## config.mk

```make
export PLATFORM = ihp-sg13g2
export DESIGN_NAME = lsu_bus_master
export DESIGN_NICKNAME = d
export VERILOG_FILES = /design/src/rtl/lsu_bus_master.sv
export SDC_FILE = /design/constraint.sdc
export NUM_CORES = 1
export LEC_CHECK = 0
export BUFFER_PORTS_ARGS = -buffer_cell sg13g2_buf_2
export CORE_MARGIN = 25
export CORE_UTILIZATION = 40
export CTS_BUF_LIST = sg13g2_buf_16
export DETAILED_ROUTE_END_ITERATION = 10
export HOLD_SLACK_MARGIN = 0.12
export SETUP_SLACK_MARGIN = 0.2
export SYNTH_ARGS = -nofsm -noshare
export SYNTH_HDL_FRONTEND = slang
export SYNTH_SLANG_ARGS = --single-unit
```

## constraint.sdc

```tcl
create_clock -name clk -period 3.1 [get_ports clk]
set_clock_uncertainty 0.1 [all_clocks]
set_input_delay 0.465 -clock clk [delete_from_list [all_inputs] [get_ports clk]]
set_output_delay 0.465 -clock clk [all_outputs]
set_load 0.01 [all_outputs]
```

## src/rtl/lsu_bus_master.sv

```systemverilog
// -----------------------------------------------------------------------------
// lsu_bus_master
//   Data-side load/store unit. Converts one load or store from the execute
//   stage into a single valid/ready transaction on the data-memory bus,
//   handles byte/half/word lanes and load sign/zero extension, freezes the
//   pipeline until the access completes, and flags misaligned accesses,
//   illegal funct3 encodings and bus timeouts.
//
// Parameters
//   TIMEOUT_CYC    cycles allowed in REQ+WAIT before the access is aborted;
//                  0 disables the timeout
//
// Ports
//   clk, rst_n     clock (rising edge), asynchronous active-low reset
//   read_en        load request (held by the controller while stall=1)
//   write_en       store request (held by the controller while stall=1)
//   funct3         000 B, 001 H, 010 W, 100 BU, 101 HU
//   addr, wdata    byte address and store data from execute
//   rdata          extended load result, held until the next load completes
//   stall          1 = freeze PC and pipeline registers
//   exc_pulse      one-cycle exception strobe
//   exc_cause      01 misaligned, 10 illegal funct3, 11 bus timeout
//   mem_req_*      request channel (valid/ready, we, word address, data, strobes)
//   mem_rsp_*      read response channel
// -----------------------------------------------------------------------------
module lsu_bus_master #(
  parameter int unsigned TIMEOUT_CYC = 255
) (
  input  logic        clk,
  input  logic        rst_n,
  input  logic        read_en,
  input  logic        write_en,
  input  logic [2:0]  funct3,
  input  logic [31:0] addr,
  input  logic [31:0] wdata,
  output logic [31:0] rdata,
  output logic        stall,
  output logic        exc_pulse,
  output logic [1:0]  exc_cause,
  output logic        mem_req_valid,
  input  logic        mem_req_ready,
  output logic        mem_we,
  output logic [31:0] mem_addr,
  output logic [31:0] mem_wdata,
  output logic [3:0]  mem_wstrb,
  input  logic        mem_rsp_valid,
  input  logic [31:0] mem_rsp_data
);

  typedef enum logic [1:0] {
    S_IDLE = 2'b00,
    S_REQ  = 2'b01,
    S_WAIT = 2'b10,
    S_DONE = 2'b11
  } state_t;

  // The counter can run one step past the limit (handshake exactly at the
  // limit, then one WAIT cycle), so it needs room for TIMEOUT_CYC+2.
  localparam int unsigned     CNT_W      = $clog2(TIMEOUT_CYC + 3);
  localparam logic [CNT_W-1:0] CNT_LIMIT = CNT_W'(TIMEOUT_CYC);
  localparam logic [CNT_W-1:0] CNT_ONE   = CNT_W'(1);
  localparam bit              TIMEOUT_EN = (TIMEOUT_CYC != 32'd0);

  // Size encoding legality; BU/HU exist only for loads.
  function automatic logic f3_legal(input logic is_store, input logic [2:0] f3);
    logic ok;
    case (f3)
      3'b000, 3'b001, 3'b010: ok = 1'b1;
      3'b100, 3'b101:         ok = ~is_store;
      default:                ok = 1'b0;
    endcase
    return ok;
  endfunction

  // Natural alignment for the access size held in f3[1:0].
  function automatic logic addr_aligned(input logic [2:0] f3, input logic [1:0] a);
    logic ok;
    case (f3[1:0])
      2'b01:   ok = ~a[0];
      2'b10:   ok = (a == 2'b00);
      default: ok = 1'b1;
    endcase
    return ok;
  endfunction

  // Byte enables for a store of the given size at the given byte offset.
  function automatic logic [3:0] lane_strb(input logic [2:0] f3, input logic [1:0] a);
    logic [3:0] s;
    case (f3[1:0])
      2'b00:   s = 4'b0001 << a;
      2'b01:   s = 4'b0011 << {a[1], 1'b0};
      default: s = 4'b1111;
    endcase
    return s;
  endfunction

  // Store data replicated across all lanes so any strobe pattern sees it.
  function automatic logic [31:0] lane_wdata(input logic [2:0] f3, input logic [31:0] wd);
    logic [31:0] d;
    case (f3[1:0])
      2'b00:   d = {4{wd[7:0]}};
      2'b01:   d = {2{wd[15:0]}};
      default: d = wd;
    endcase
    return d;
  endfunction

  // Pick the addressed lane out of the read word and extend it.
  function automatic logic [31:0] load_extend(input logic [2:0] f3, input logic [1:0] off,
                                              input logic [31:0] word);
    logic [7:0]  b;
    logic [15:0] h;
    logic [31:0] r;
    case (off)
      2'b00:   b = word[7:0];
      2'b01:   b = word[15:8];
      2'b10:   b = word[23:16];
      default: b = word[31:24];
    endcase
    h = off[1] ? word[31:16] : word[15:0];
    case (f3)
      3'b000:  r = {{24{b[7]}}, b};
      3'b100:  r = {24'd0, b};
      3'b001:  r = {{16{h[15]}}, h};
      3'b101:  r = {16'd0, h};
      default: r = word;
    endcase
    return r;
  endfunction

  state_t           state_r;
  state_t           state_s;
  logic [CNT_W-1:0] cnt_r;
  logic [CNT_W-1:0] cnt_inc_s;
  logic [2:0]       f3_r;
  logic [1:0]       off_r;
  logic             req_s;
  logic             is_store_s;
  logic             start_s;
  logic             exc_s;
  logic [1:0]       cause_s;
  logic             to_hit_s;
  logic             timeout_s;

  assign req_s      = write_en | read_en;
  assign is_store_s = write_en;                 // a store wins when both are set
  assign cnt_inc_s  = cnt_r + CNT_ONE;
  assign to_hit_s   = TIMEOUT_EN && (cnt_inc_s >= CNT_LIMIT);

  // Next-state, request acceptance and exception decode.
  always_comb begin
    state_s   = state_r;
    start_s   = 1'b0;
    exc_s     = 1'b0;
    cause_s   = 2'b00;
    timeout_s = 1'b0;
    case (state_r)
      S_IDLE: begin
        if (!req_s) begin
          state_s = S_IDLE;
        end else if (!f3_legal(is_store_s, funct3)) begin
          exc_s   = 1'b1;
          cause_s = 2'b10;
        end else if (!addr_aligned(funct3, addr[1:0])) begin
          exc_s   = 1'b1;
          cause_s = 2'b01;
        end else begin
          start_s = 1'b1;
          state_s = S_REQ;
        end
      end
      S_REQ: begin
        if (mem_req_ready) begin
          state_s = mem_we ? S_DONE : S_WAIT;
        end else if (to_hit_s) begin
          timeout_s = 1'b1;
          exc_s     = 1'b1;
          cause_s   = 2'b11;
          state_s   = S_DONE;
        end else begin
          state_s = S_REQ;
        end
      end
      S_WAIT: begin
        if (mem_rsp_valid) begin
          state_s = S_DONE;
        end else if (to_hit_s) begin
          timeout_s = 1'b1;
          exc_s     = 1'b1;
          cause_s   = 2'b11;
          state_s   = S_DONE;
        end else begin
          state_s = S_WAIT;
        end
      end
      S_DONE: begin
        // The same instruction is still presented; let it retire.
        state_s = S_IDLE;
      end
      default: begin
        state_s = S_IDLE;
      end
    endcase
  end

  // Stall and exception are combinational so the pipeline reacts in the
  // request cycle; reset forces them low even while enables are still high.
  assign stall         = rst_n & (start_s | (state_r == S_REQ) | (state_r == S_WAIT));
  assign exc_pulse     = rst_n & exc_s;
  assign exc_cause     = exc_pulse ? cause_s : 2'b00;
  assign mem_req_valid = (state_r == S_REQ);

  // FSM state register.
  always_ff @(posedge clk or negedge rst_n) begin
    if (!rst_n) begin
      state_r <= S_IDLE;
    end else begin
      state_r <= state_s;
    end
  end

  // Request fields captured once at acceptance and held through the access.
  always_ff @(posedge clk or negedge rst_n) begin
    if (!rst_n) begin
      mem_addr  <= 32'd0;
      mem_we    <= 1'b0;
      mem_wdata <= 32'd0;
      mem_wstrb <= 4'd0;
      f3_r      <= 3'd0;
      off_r     <= 2'd0;
    end else if (start_s) begin
      mem_addr  <= {addr[31:2], 2'b00};
      mem_we    <= is_store_s;
      mem_wdata <= is_store_s ? lane_wdata(funct3, wdata) : 32'd0;
      mem_wstrb <= is_store_s ? lane_strb(funct3, addr[1:0]) : 4'd0;
      f3_r      <= funct3;
      off_r     <= addr[1:0];
    end
  end

  // Timeout counter: cleared on acceptance, counts every REQ/WAIT cycle.
  always_ff @(posedge clk or negedge rst_n) begin
    if (!rst_n) begin
      cnt_r <= '0;
    end else if (start_s) begin
      cnt_r <= '0;
    end else if ((state_r == S_REQ) || (state_r == S_WAIT)) begin
      cnt_r <= cnt_inc_s;
    end
  end

  // Load result register; an aborted access leaves zero behind.
  always_ff @(posedge clk or negedge rst_n) begin
    if (!rst_n) begin
      rdata <= 32'd0;
    end else if (timeout_s) begin
      rdata <= 32'd0;
    end else if ((state_r == S_WAIT) && mem_rsp_valid) begin
      rdata <= load_extend(f3_r, off_r, mem_rsp_data);
    end
  end

endmodule

```

==> qor.yml, run 1 <==
synth_seq_cells: 115
critical_path_class: "reg2out"
synth_seq_area_share_pct: 50.7
syn_area_um2: 11100
vias: 5197
dp_hpwl_um: 22900
synth_most_common_cell: "dfrbpq_1"
hold_path_class: "reg2reg"
clock-sinks: 115
holdBufCountCts: 0
vias_per_cell: 5.80
avgRoutedWirePerCell_um: 31.4
ant_nets: 0
cts_resized: 0
drt-initial-drc-count: 243
ys_types: 34
first_pass_iters: 4
gp_congestion: 0.592
timing.setup.tns_ns: 0
status: "finished, violations left"
tritoncts: "done"
rsz0062_at_grt: "no"
io_pins: 211
start_util_pct: 41.1
crit_end: "exc_cause[0]"
cts_setup_buffers: 0
grt_pass1_wl_um: 42000
antenna_found_initial: 0
track_usage_pct: 7.90
maxCapViolCount: 0
clock_latency_ns: 0.28
powerDensity_nw_per_um2: 541
arrival_ns: 1.56
synthCells: 615
worstPathRequired_ns: 2.53
n_tap_cell: 0
start_kind: "flip-flop"
num_rows: 43
dieHeight_um: 217
final_layout_size_suffix_gt1_share_pct: 29.8
grt.metal2_usage_pct: 17.6
ir_worst_vdd_v: 0.00541
synth_area_leaders: "dfrbpq_1, mux2_1, o21ai_1"
yosys_warnings: 1
die_area_um2: 46900
antenna_cells: 0
h-tree-depth: 5
path_max_fanout: 8
total_leakage_power_uw: 0.875
cts_max_path_buffers: 3
grt_use_metal3_pct: 14.1
setup_viol: 0
ys_top_cells_by_count: "dfrbpq_1, o21ai_1, mux2_1, a21oi_1, inv_1"
r2r_start: "cnt_r[4]"
grt_busiest_layer: "Metal2"
final_max_slew_viol_count: 0
cts_buffers: 49
reg2regPathDepth: 6
final_nets: 990
die_w_um: 217
reg2reg_to: "rdata[19]"
hold_violations: 0
drv_fanout: 1
yosys.area.top_type_share_pct: 50.7
drt_wl_total_um: 28100
period_share_pct: 68.5
synth-main-ff-cell: "dfrbpq_1"
tightest_slew_ns: 0.665
grt_max_degree: 17
drc: 0
endpoint_kind: "output pin"
avgSynthCellArea_um2: 18.1
fin_crit_ns: 2.12
final_cells: 896
core_um2: 27000
portBuffers: 208
synth_largest_area_cell: "dfrbpq_1"
cts.clk_slew.worst_paths_ns: 0.02
metal4_usage_pct: 0.175
syn2layout_area_growth_pct: 35.5
dpl.cell_count: 834
grt_pass1_vias: 5602
critPathLaunch: "cnt_r[4]"
r2r_slack_ns: 1.16
timing.fmax_mhz: 471
violations: "max-fanout violations"
cts_root_buffer: "buf_16"
max_slew_margin_pct: 73.5
globalRouteOverflowTotal: 0
critical path, stage by stage, from the launching register on:
cell and delay, ns:
dfrbpq_1 0.25, nand4_1 0.20, or2_2 0.20, a221oi_1 0.29
nand2b_1 0.15, and2_1 0.10, buf_2 0.09
layer usage:
metal / wire length, µm / up-vias / part of all wire [%]
Metal1: - / 2782 / -
Metal2: 13600 / 2337 / 49
Metal3: 14000 / 78 / 50
Metal4: 515 / 0 / 1.8
Metal5: 0 / - / 0
state kept, by name, indices dropped and copies added (netlist names):
signal / flops
rdata: 32
f3_r: 3
mem_addr: 30
cnt_r: 9
mem_wdata: 32
mem_we: 1
off_r: 2
mem_wstrb: 4
state_r: 2
how the worst min path moves through the flow:
stage | from | to | depth (start not counted)
3_5_place_dp | mem_wstrb[0] | mem_wstrb[0] | 2
2_1_floorplan | f3_r[2] | f3_r[2] | 2
6_report | mem_wstrb[1] | mem_wstrb[1] | 2
4_1_cts | mem_wstrb[0] | mem_wstrb[0] | 2
3_3_place_gp | mem_wstrb[1] | mem_wstrb[1] | 2
5_1_grt | mem_wdata[8] | mem_wdata[8] | 2
cells by family (layout without fill, tap and decap cells):
kind of cell,count (synthesis),in the layout,synth area share (%)
multiplexers,77,77,12.8
AO/OA/AOI/OAI,180,180,16.1
AND/OR/NAND/NOR,142,142,11.3
flip-flops,115,115,50.7
other,1,2,0.0654
buffers and inverters,96,376,8.51
XOR/XNOR,4,4,0.523
through the flow:
step | instance area, µm² | hold slack [ns] | worst slack [ns] | power, µW | util (%)
after global routing | 15000 | 0.206 | 0.831 | 8520 | 55.7
after detailed placement | 12800 | 0.183 | 1.04 | 5170 | 47.2
after CTS | 15000 | 0.189 | 0.945 | 8230 | 55.7
final | 15000 | 0.184 | 0.976 | 8140 | 55.7
after floorplan | 11100 | 0.173 | 1.39 | 4350 | -
after global placement | 12800 | 0.171 | 1.10 | 5160 | 47.2
layout make-up:
cell class                      count  area (µm²)
Fill cell                        1459       11900
Sequential cell                   115        5630
Multi-Input combinational cell    403        4520
Timing Repair Buffer              274        2370
Clock buffer                       49        2220
Inverter                           40         218
Clock inverter                     13        70.8
Tie cell                            2        14.5
power by group:
group | switching [µW] | internal (µW)
Sequential | 263 | 2960
Combinational | 960 | 938
Clock | 721 | 2300
layout by cell type (no fill, tap or decap), types with 2 or more instances in the layout:
cell type,n
nand4_1,2
nor3_2,2
nand3_1,39
xor2_1,3
o21ai_1,76
inv_1,53
mux2_2,2
a221oi_1,3
buf_16,49
nor2_1,12
and4_1,2
a21o_1,24
a21oi_1,53
buf_2,209
nand2b_1,14
dfrbpq_1,115
nand2_2,2
nand2_1,32
nor4_1,2
mux2_1,74
tielo,2
and2_1,13
a22oi_1,23
buf_1,65
nor2b_1,17
nand3b_1,2
(Power assumes the default switching activity.)
==> run 2, diff against run 1 <==
--- a/config.mk
+++ b/config.mk
@@ -5,12 +5,14 @@
 export SDC_FILE = /design/constraint.sdc
 export NUM_CORES = 1
 export LEC_CHECK = 0
+export ABC_AREA = 1
 export BUFFER_PORTS_ARGS = -buffer_cell sg13g2_buf_2
 export CORE_MARGIN = 25
 export CORE_UTILIZATION = 40
 export CTS_BUF_LIST = sg13g2_buf_16
 export DETAILED_ROUTE_END_ITERATION = 10
 export HOLD_SLACK_MARGIN = 0.12
+export PLACE_DENSITY = 0.65
 export SETUP_SLACK_MARGIN = 0.2
 export SYNTH_ARGS = -nofsm -noshare
 export SYNTH_HDL_FRONTEND = slang
==> constraint.sdc (replaced) <==
create_clock -name clk -period 2 [get_ports clk]
set_clock_uncertainty 0.1 [all_clocks]
set_input_delay 0.3 -clock clk [delete_from_list [all_inputs] [get_ports clk]]
set_output_delay 0.3 -clock clk [all_outputs]
set_load 0.01 [all_outputs]
==> run 2 against run 1 <==
Register-to-register slack got worse by 1.5 ns. Area after synthesis shrank 0.82%. Cell area up 14%. Critical endpoint is now cnt_r[1]. Power up 63%. Sequential power rose by 51%. The run ends with max-fanout violations, negative setup slack unresolved. Utilization up 8.1 points. Global-route usage up 1.5 points. Largest cell class unchanged. Critical path type is now reg2reg. Synthesized cell count grew 11%.
==> qor.yml, run 2 <==
h-tree-depth: 5  # unchanged
power_switching_uw: 3580  # was 1940 µW
yosys.area.top_type_share_pct: 51.1  # was 50.7%
r2r_start: "cnt_r[1]"  # was cnt_r[4]
portBuffers: 208  # unchanged
cts_root_buffer: "buf_16"  # unchanged
setup_ws_ns: -0.338  # was 0.976 ns
r2r_slack_ns: -0.34  # was 1.16 ns
die_w_um: 216  # was 217 µm
die_area_um2: 46600  # was 46900 µm²
holdWs_ns: 0.140  # was 0.184 ns
n_tap_cell: 0  # unchanged
drv_fanout: 1  # unchanged
grt_pass1_wl_um: 48100  # was 42000 µm
hold_path_class: "in2reg"  # was reg2reg
fin_util_pct: 63.8  # was 55.7%
clock-sinks: 115  # unchanged
max_stage_delay_ns: 0.18  # was 0.29 ns
rsz0062_at_grt: "yes"  # was no
avgRoutedWirePerCell_um: 30.0  # was 31.4 µm
hold_violations: 0  # unchanged
ant_nets: 0  # unchanged
synth_seq_cells: 115  # unchanged
setup_viol: 18  # was 0
timing.setup.tns_ns: -1.13  # was 0 ns
layout_common_cells: "buf_2, buf_1, dfrbpq_1"  # was buf_2, dfrbpq_1, o21ai_1
start_kind: "flip-flop"  # unchanged
ys_top_cells_by_count: "dfrbpq_1, nand2_1, a21oi_1, o21ai_1, nand2_2"  # was dfrbpq_1, o21ai_1, mux2_1, a21oi_1, inv_1
first_pass_iters: 4  # unchanged
multi_input_area_um2: 4630  # was 4520 µm²
fillCellCount: 1336  # was 1459
synthCells: 682  # was 615
arrival_ns: 2.39  # was 1.56 ns
timing.fmax_mhz: 428
dieHeight_um: 216  # was 217 µm
synth-main-ff-cell: "dfrbpq_1"  # unchanged
antenna_cells: 0  # unchanged
io_pins: 211  # unchanged
clock_latency_ns: 0.28  # about the same
tritoncts: "done"  # unchanged
cts.clk_slew.worst_paths_ns: 0.02  # about the same
grt_max_degree: 17  # unchanged
fin_crit_ns: 2.34
path_max_fanout: 3  # was 8
endpoint_kind: "flip-flop"  # was output pin
whs_path_depth: 3  # was 2
avgSynthCellArea_um2: 16.2  # was 18.1 µm²
whs_endpoint: "f3_r[2]"  # was mem_wstrb[1]
min_from: "funct3[2]"  # was mem_wstrb[1]
vias: 6527  # was 5197
p_seq_share_pct: 36.6  # was 39.6%
top_regs: "mem_wdata: 32 flops, rdata: 32 flops, mem_addr: 30 flops"  # unchanged
yosys_warnings: 1  # unchanged
synth_most_common_cell: "dfrbpq_1"  # unchanged
synth_seq_area_share_pct: 51.1  # was 50.7%
final_nets: 1233  # was 990
num_rows: 43  # unchanged
cts_max_path_buffers: 3  # unchanged
p_int_uw: 9720  # was 6200 µW
vias_per_cell: 5.73  # was 5.80
path_common_cell: "buf_1"
syn_area_um2: 11000  # was 11100 µm²
final_max_slew_viol_count: 0  # unchanged
period_share_pct: 117
design_area_um2: 17100  # was 15000 µm²
synth_largest_area_cell: "dfrbpq_1"  # unchanged
globalRouteOverflowTotal: 0  # unchanged
ys_types: 28  # was 34
swShare_pct: 26.9  # was 23.9%
max_slew_margin_pct: 84.2  # was 73.5%
violations: "max-fanout violations, negative setup slack"  # was max-fanout violations
status: "finished, violations left"  # unchanged
tightest_slew_ns: 0.397  # was 0.665 ns
start_util_pct: 41.0  # was 41.1%
dp_hpwl_um: 24000  # was 22900 µm
cts_buffers: 49  # unchanged
comb_power_share_pct: 28.0  # was 23.3%
cp_slowest_cell: "dfrbpq_2"  # was a221oi_1
track_usage_pct: 9.37  # was 7.90%
ir_worst_vdd_v: 0.0126  # was 0.00541 V
gp_congestion: 0.593  # was 0.592
final_layout_size_suffix_gt1_share_pct: 34.9  # was 29.8%
p_clk_share_pct: 35.3  # was 37.1%
seq_area_um2: 5640  # was 5630 µm²
reg2reg_to: "cnt_r[1]"  # was rdata[19]
dpl_cell_area_um2: 13100  # was 12800 µm²
syn2layout_area_growth_pct: 55.5  # was 35.5%
drt_wl_total_um: 34200  # was 28100 µm
worstPathRequired_ns: 2.06  # was 2.53 ns
total_leakage_power_uw: 0.771  # was 0.875 µW
drt-initial-drc-count: 417  # was 243
drc: 0  # unchanged
antenna_found_initial: 0  # unchanged
critical_path_class: "reg2reg"  # was reg2out
synth_area_leaders: "dfrbpq_1, nand2_2, a21oi_1"  # was dfrbpq_1, mux2_1, o21ai_1
layout_commonest_cell: "buf_2"  # unchanged
reg2regPathDepth: 28  # was 6
core_um2: 26800  # was 27000 µm²
dp_slack_ns: 0.134  # was 1.04 ns
powerDensity_nw_per_um2: 776  # was 541 nW/µm²
grt_pass1_vias: 6630  # was 5602
maxCapViolCount: 0  # unchanged
run 2: cell types whose count changed in the layout (fill, tap and decap cells not counted), sizes merged, moves of 23 or more:
cell	delta
mux2	-46
nand2	+114
buf	+137
a21oi	+23
dlygate4sd3	+31
run 2: cell type report:
cell class                      instances  area share, %
Sequential cell                       115           32.9
Multi-Input combinational cell        460           27.0
Timing Repair Buffer                  442           24.7
Clock buffer                           49           13.0
Inverter                               58           1.87
Clock inverter                         13          0.413
Tie cell                                2         0.0847
run 2: worst max path at each step:
stage | startpoint | endpoint | slack [ns] | cells after the start
3_5_place_dp | funct3[0] | mem_addr[13] | 0.13 | 10
5_1_grt | cnt_r[1] | cnt_r[1] | -0.47 | 28
3_3_place_gp | cnt_r[0] | rdata[31] | 0.21 | 11
2_1_floorplan | cnt_r[0] | exc_cause[0] | 0.45 | 11
4_1_cts | cnt_r[0] | cnt_r[7] | 0.12 | 21
6_report | cnt_r[1] | cnt_r[1] | -0.34 | 28
run 2: layer usage:
layer	GRT usage (%)	vias up	wire length [µm]
Metal1	-	3318	-
Metal2	22.6	2977	17400
Metal3	14.7	228	14900
Metal4	1.16	4	1860
Metal5	0	-	9
run 2: through the flow:
stage                     power, µW  std cells
final                         13300       1139
after global placement         8060        937
after global routing          13900       1139
after detailed placement       8100        937
after CTS                     13000       1102
after floorplan                6710        683
run 2: logic make-up (layout without fill, tap and decap cells):
family                    count (synthesis)  count (layout)  synth area share, %
AOI/OAI and AO/OA                       186             186                 17.0
xor gates and xnor gates                  2               2                0.264
buffers and inverters                   106             562                 7.15
DFF                                     115             115                 51.1
muxes                                    30              30                 4.94
other                                     1               2               0.0659
and+or+nand+nor                         242             242                 19.4
run 2: worst max-delay path, delay by kind of cell, from the launching register on:
kind | cells | cell delay, ns
buffers and inverters | 26 | 1.82
DFF | 1 | 0.18
and+or+nand+nor | 2 | 0.11
run 2: repair_timing:
action / in CTS / in global routing
gates resized for setup: 10 / 67
hold buffers: 31 / 0
endpoints found under the setup margin: 11 / 39
endpoints found under the hold margin: 31 / 0
pin swaps: 11 / 17
setup buffers: 72 / 37
run 2: power groups by stage:
stage	Clock (µW)	Sequential (µW)	Combinational, µW
finish	4690	4870	3730
global route	4850	4960	4080
CTS	4720	4870	3390
detailed placement	0	4870	3230
global placement	0	4860	3200
floorplan	0	4960	1750
==> run 3, diff against run 2 <==
--- a/config.mk
+++ b/config.mk
@@ -8,11 +8,10 @@
 export ABC_AREA = 1
 export BUFFER_PORTS_ARGS = -buffer_cell sg13g2_buf_2
 export CORE_MARGIN = 25
-export CORE_UTILIZATION = 40
+export CORE_UTILIZATION = 35
 export CTS_BUF_LIST = sg13g2_buf_16
 export DETAILED_ROUTE_END_ITERATION = 10
 export HOLD_SLACK_MARGIN = 0.12
-export PLACE_DENSITY = 0.65
 export SETUP_SLACK_MARGIN = 0.2
 export SYNTH_ARGS = -nofsm -noshare
 export SYNTH_HDL_FRONTEND = slang
==> run 3 against run 2 <==
The flow still finishes with violations (max-fanout violations, negative setup slack). Via count decreased by 2.4%. Cell count decreased by 0.70%. Sequential power about the same. Combinational power decreased by 2%. Hold slack improved by 0.011 ns. Fmax increased by 7.7%. Global-route usage decreased by 1.1 points. Critical path type unchanged.
==> qor.yml, run 3 (synthesized netlist as in run 2, its figures left out) <==
ir_worst_vdd_v: 0.0301  # was 0.0126 V
endpoint_kind: "flip-flop"  # unchanged
vias: 6371  # was 6527
grt_pass1_vias: 6536  # was 6630
clock_latency_ns: 0.28  # about the same
layout_commonest_cell: "buf_2"  # unchanged
critPathLaunch: "cnt_r[1]"  # unchanged
io_pins: 211  # unchanged
track_usage_pct: 8.26  # was 9.37%
r2r_start: "cnt_r[1]"  # unchanged
clock-sinks: 115  # unchanged
syn2layout_area_growth_pct: 54.2  # was 55.5%
drt_wl_total_um: 32800  # was 34200 µm
hold_path_class: "in2reg"  # unchanged
first_pass_iters: 5  # was 4
die_area_um2: 51700  # was 46600 µm²
top_regs: "mem_wdata: 32 flops, rdata: 32 flops, mem_addr: 30 flops"  # unchanged
maxCapViolCount: 0  # unchanged
num_rows: 46  # was 43
antenna_cells: 0  # unchanged
gp_congestion: 0.598  # was 0.593
cts_buffers: 49  # unchanged
tritoncts: "done"  # unchanged
cts.clk_slew.worst_paths_ns: 0.02  # about the same
r2r_slack_ns: -0.17  # was -0.34 ns
core_um2: 30700  # was 26800 µm²
portBuffers: 208  # unchanged
final_layout_size_suffix_gt1_share_pct: 34.2  # was 34.9%
rsz0062_at_grt: "yes"  # unchanged
path_max_fanout: 4  # was 3
cts_max_path_buffers: 3  # unchanged
tightest_slew_ns: 0.357  # was 0.397 ns
drv_fanout: 1  # unchanged
antenna_found_initial: 0  # unchanged
drc: 0  # unchanged
status: "finished, violations left"  # unchanged
holdWs_ns: 0.151  # was 0.140 ns
start_kind: "flip-flop"  # unchanged
n_tap_cell: 0  # unchanged
drt-initial-drc-count: 355  # was 417
globalRouteOverflowTotal: 0  # unchanged
grt_pass1_wl_um: 47900  # was 48100 µm
h-tree-depth: 5  # unchanged
worstPathRequired_ns: 2.05  # was 2.06 ns
total_leakage_power_uw: 1.01  # was 0.771 µW
powerDensity_nw_per_um2: 779  # was 776 nW/µm²
violations: "max-fanout violations, negative setup slack"  # unchanged
dieHeight_um: 227  # was 216 µm
ant_nets: 0  # unchanged
arrival_ns: 2.22  # was 2.39 ns
hold_violations: 0  # unchanged
fin_crit_ns: 2.17  # was 2.34 ns
timing.setup.tns_ns: -0.882  # was -1.13 ns
final_max_slew_viol_count: 0  # unchanged
setup_viol: 8  # was 18
dp_slack_ns: 0.187  # was 0.134 ns
avgRoutedWirePerCell_um: 29.0  # was 30.0 µm
start_util_pct: 35.9  # was 41.0%
min_from: "wdata[12]"  # was funct3[2]
dp_hpwl_um: 24500  # was 24000 µm
setup_ws_ns: -0.171  # was -0.338 ns
final_nets: 1225  # was 1233
grt_max_degree: 17  # unchanged
critical_path_class: "reg2reg"  # unchanged
max_slew_margin_pct: 85.7  # was 84.2%
fin_util_pct: 55.3  # was 63.8%
vias_per_cell: 5.63  # was 5.73
fillCellCount: 1680  # was 1336
cts_root_buffer: "buf_16"  # unchanged
timing.fmax_mhz: 461  # was 428 MHz
die_w_um: 227  # was 216 µm
layout_common_cells: "buf_2, buf_1, dfrbpq_1"  # unchanged
period_share_pct: 109  # was 117%
-- run 3: cell types whose count changed in the layout (fill, tap and decap cells not counted), sizes merged --
cell	previous run	this run
dlygate4sd3	31	32
buf	460	451
-- run 3: through the flow --
stage	total power [µW]	instance area, µm²	instances
after detailed placement	8110	13100	934
after CTS	13100	16600	1111
after global placement	8080	13100	934
after global routing	13800	17000	1131
final	13200	17000	1131
after floorplan	6710	11000	683
-- run 3: cell type report --
type	count	area (µm²)	area share [%]
clock buffer	49	2220	13.1
clock inverter	13	70.8	0.417
inverter	58	319	1.88
multi-input combinational	460	4630	27.3
sequential	115	5640	33.2
tie	2	14.5	0.0855
timing repair buffer	434	4090	24.1
-- run 3: repair_timing --
action,in CTS,in global routing
setup buffers,83,20
hold buffers,32,0
endpoints found under the hold margin,32,0
resized for setup,10,60
pin swaps,10,10
endpoints found under the setup margin,12,41
-- run 3: worst paths after layout --
check,depth (start not counted),endpoint
max,21,cnt_r[7]
min,3,mem_wdata[12]
max reg2reg,21,cnt_r[7]
min reg2reg,2,mem_wdata[7]
max in group asynchronous,4,mem_addr[16]
min in group asynchronous,2,mem_wdata[3]
-- run 3: worst max-delay path: stages (launching register included) --
cell      delay [ns]
dfrbpq_2        0.19
nand3_1         0.15
nor3_2          0.17
nand3_1         0.15
xnor2_1         0.15
buf_1           0.10
buf_1           0.07
buf_1           0.07
buf_1           0.07
buf_1           0.06
buf_1           0.06
buf_1           0.06
buf_1           0.08
buf_1           0.07
buf_1           0.06
buf_2           0.07
buf_2           0.07
buf_2           0.06
buf_2           0.07
buf_2           0.08
nand2_2         0.04
o21ai_1         0.04
-- run 3: power breakdown --
group,switching [µW],internal [µW]
combinational,2020,1640
clock,1130,3560
sequential,377,4510
-- run 3: layer usage --
| layer | GRT usage (%) | part of all wire (%) | wire length, µm |
|---|---|---|---|
| Metal4 | 0.280 | 4.3 | 1400 |
| Metal3 | 13.7 | 46 | 14900 |
| Metal2 | 19.7 | 50 | 16400 |
| Metal5 | 0 | 0.11 | 36 |
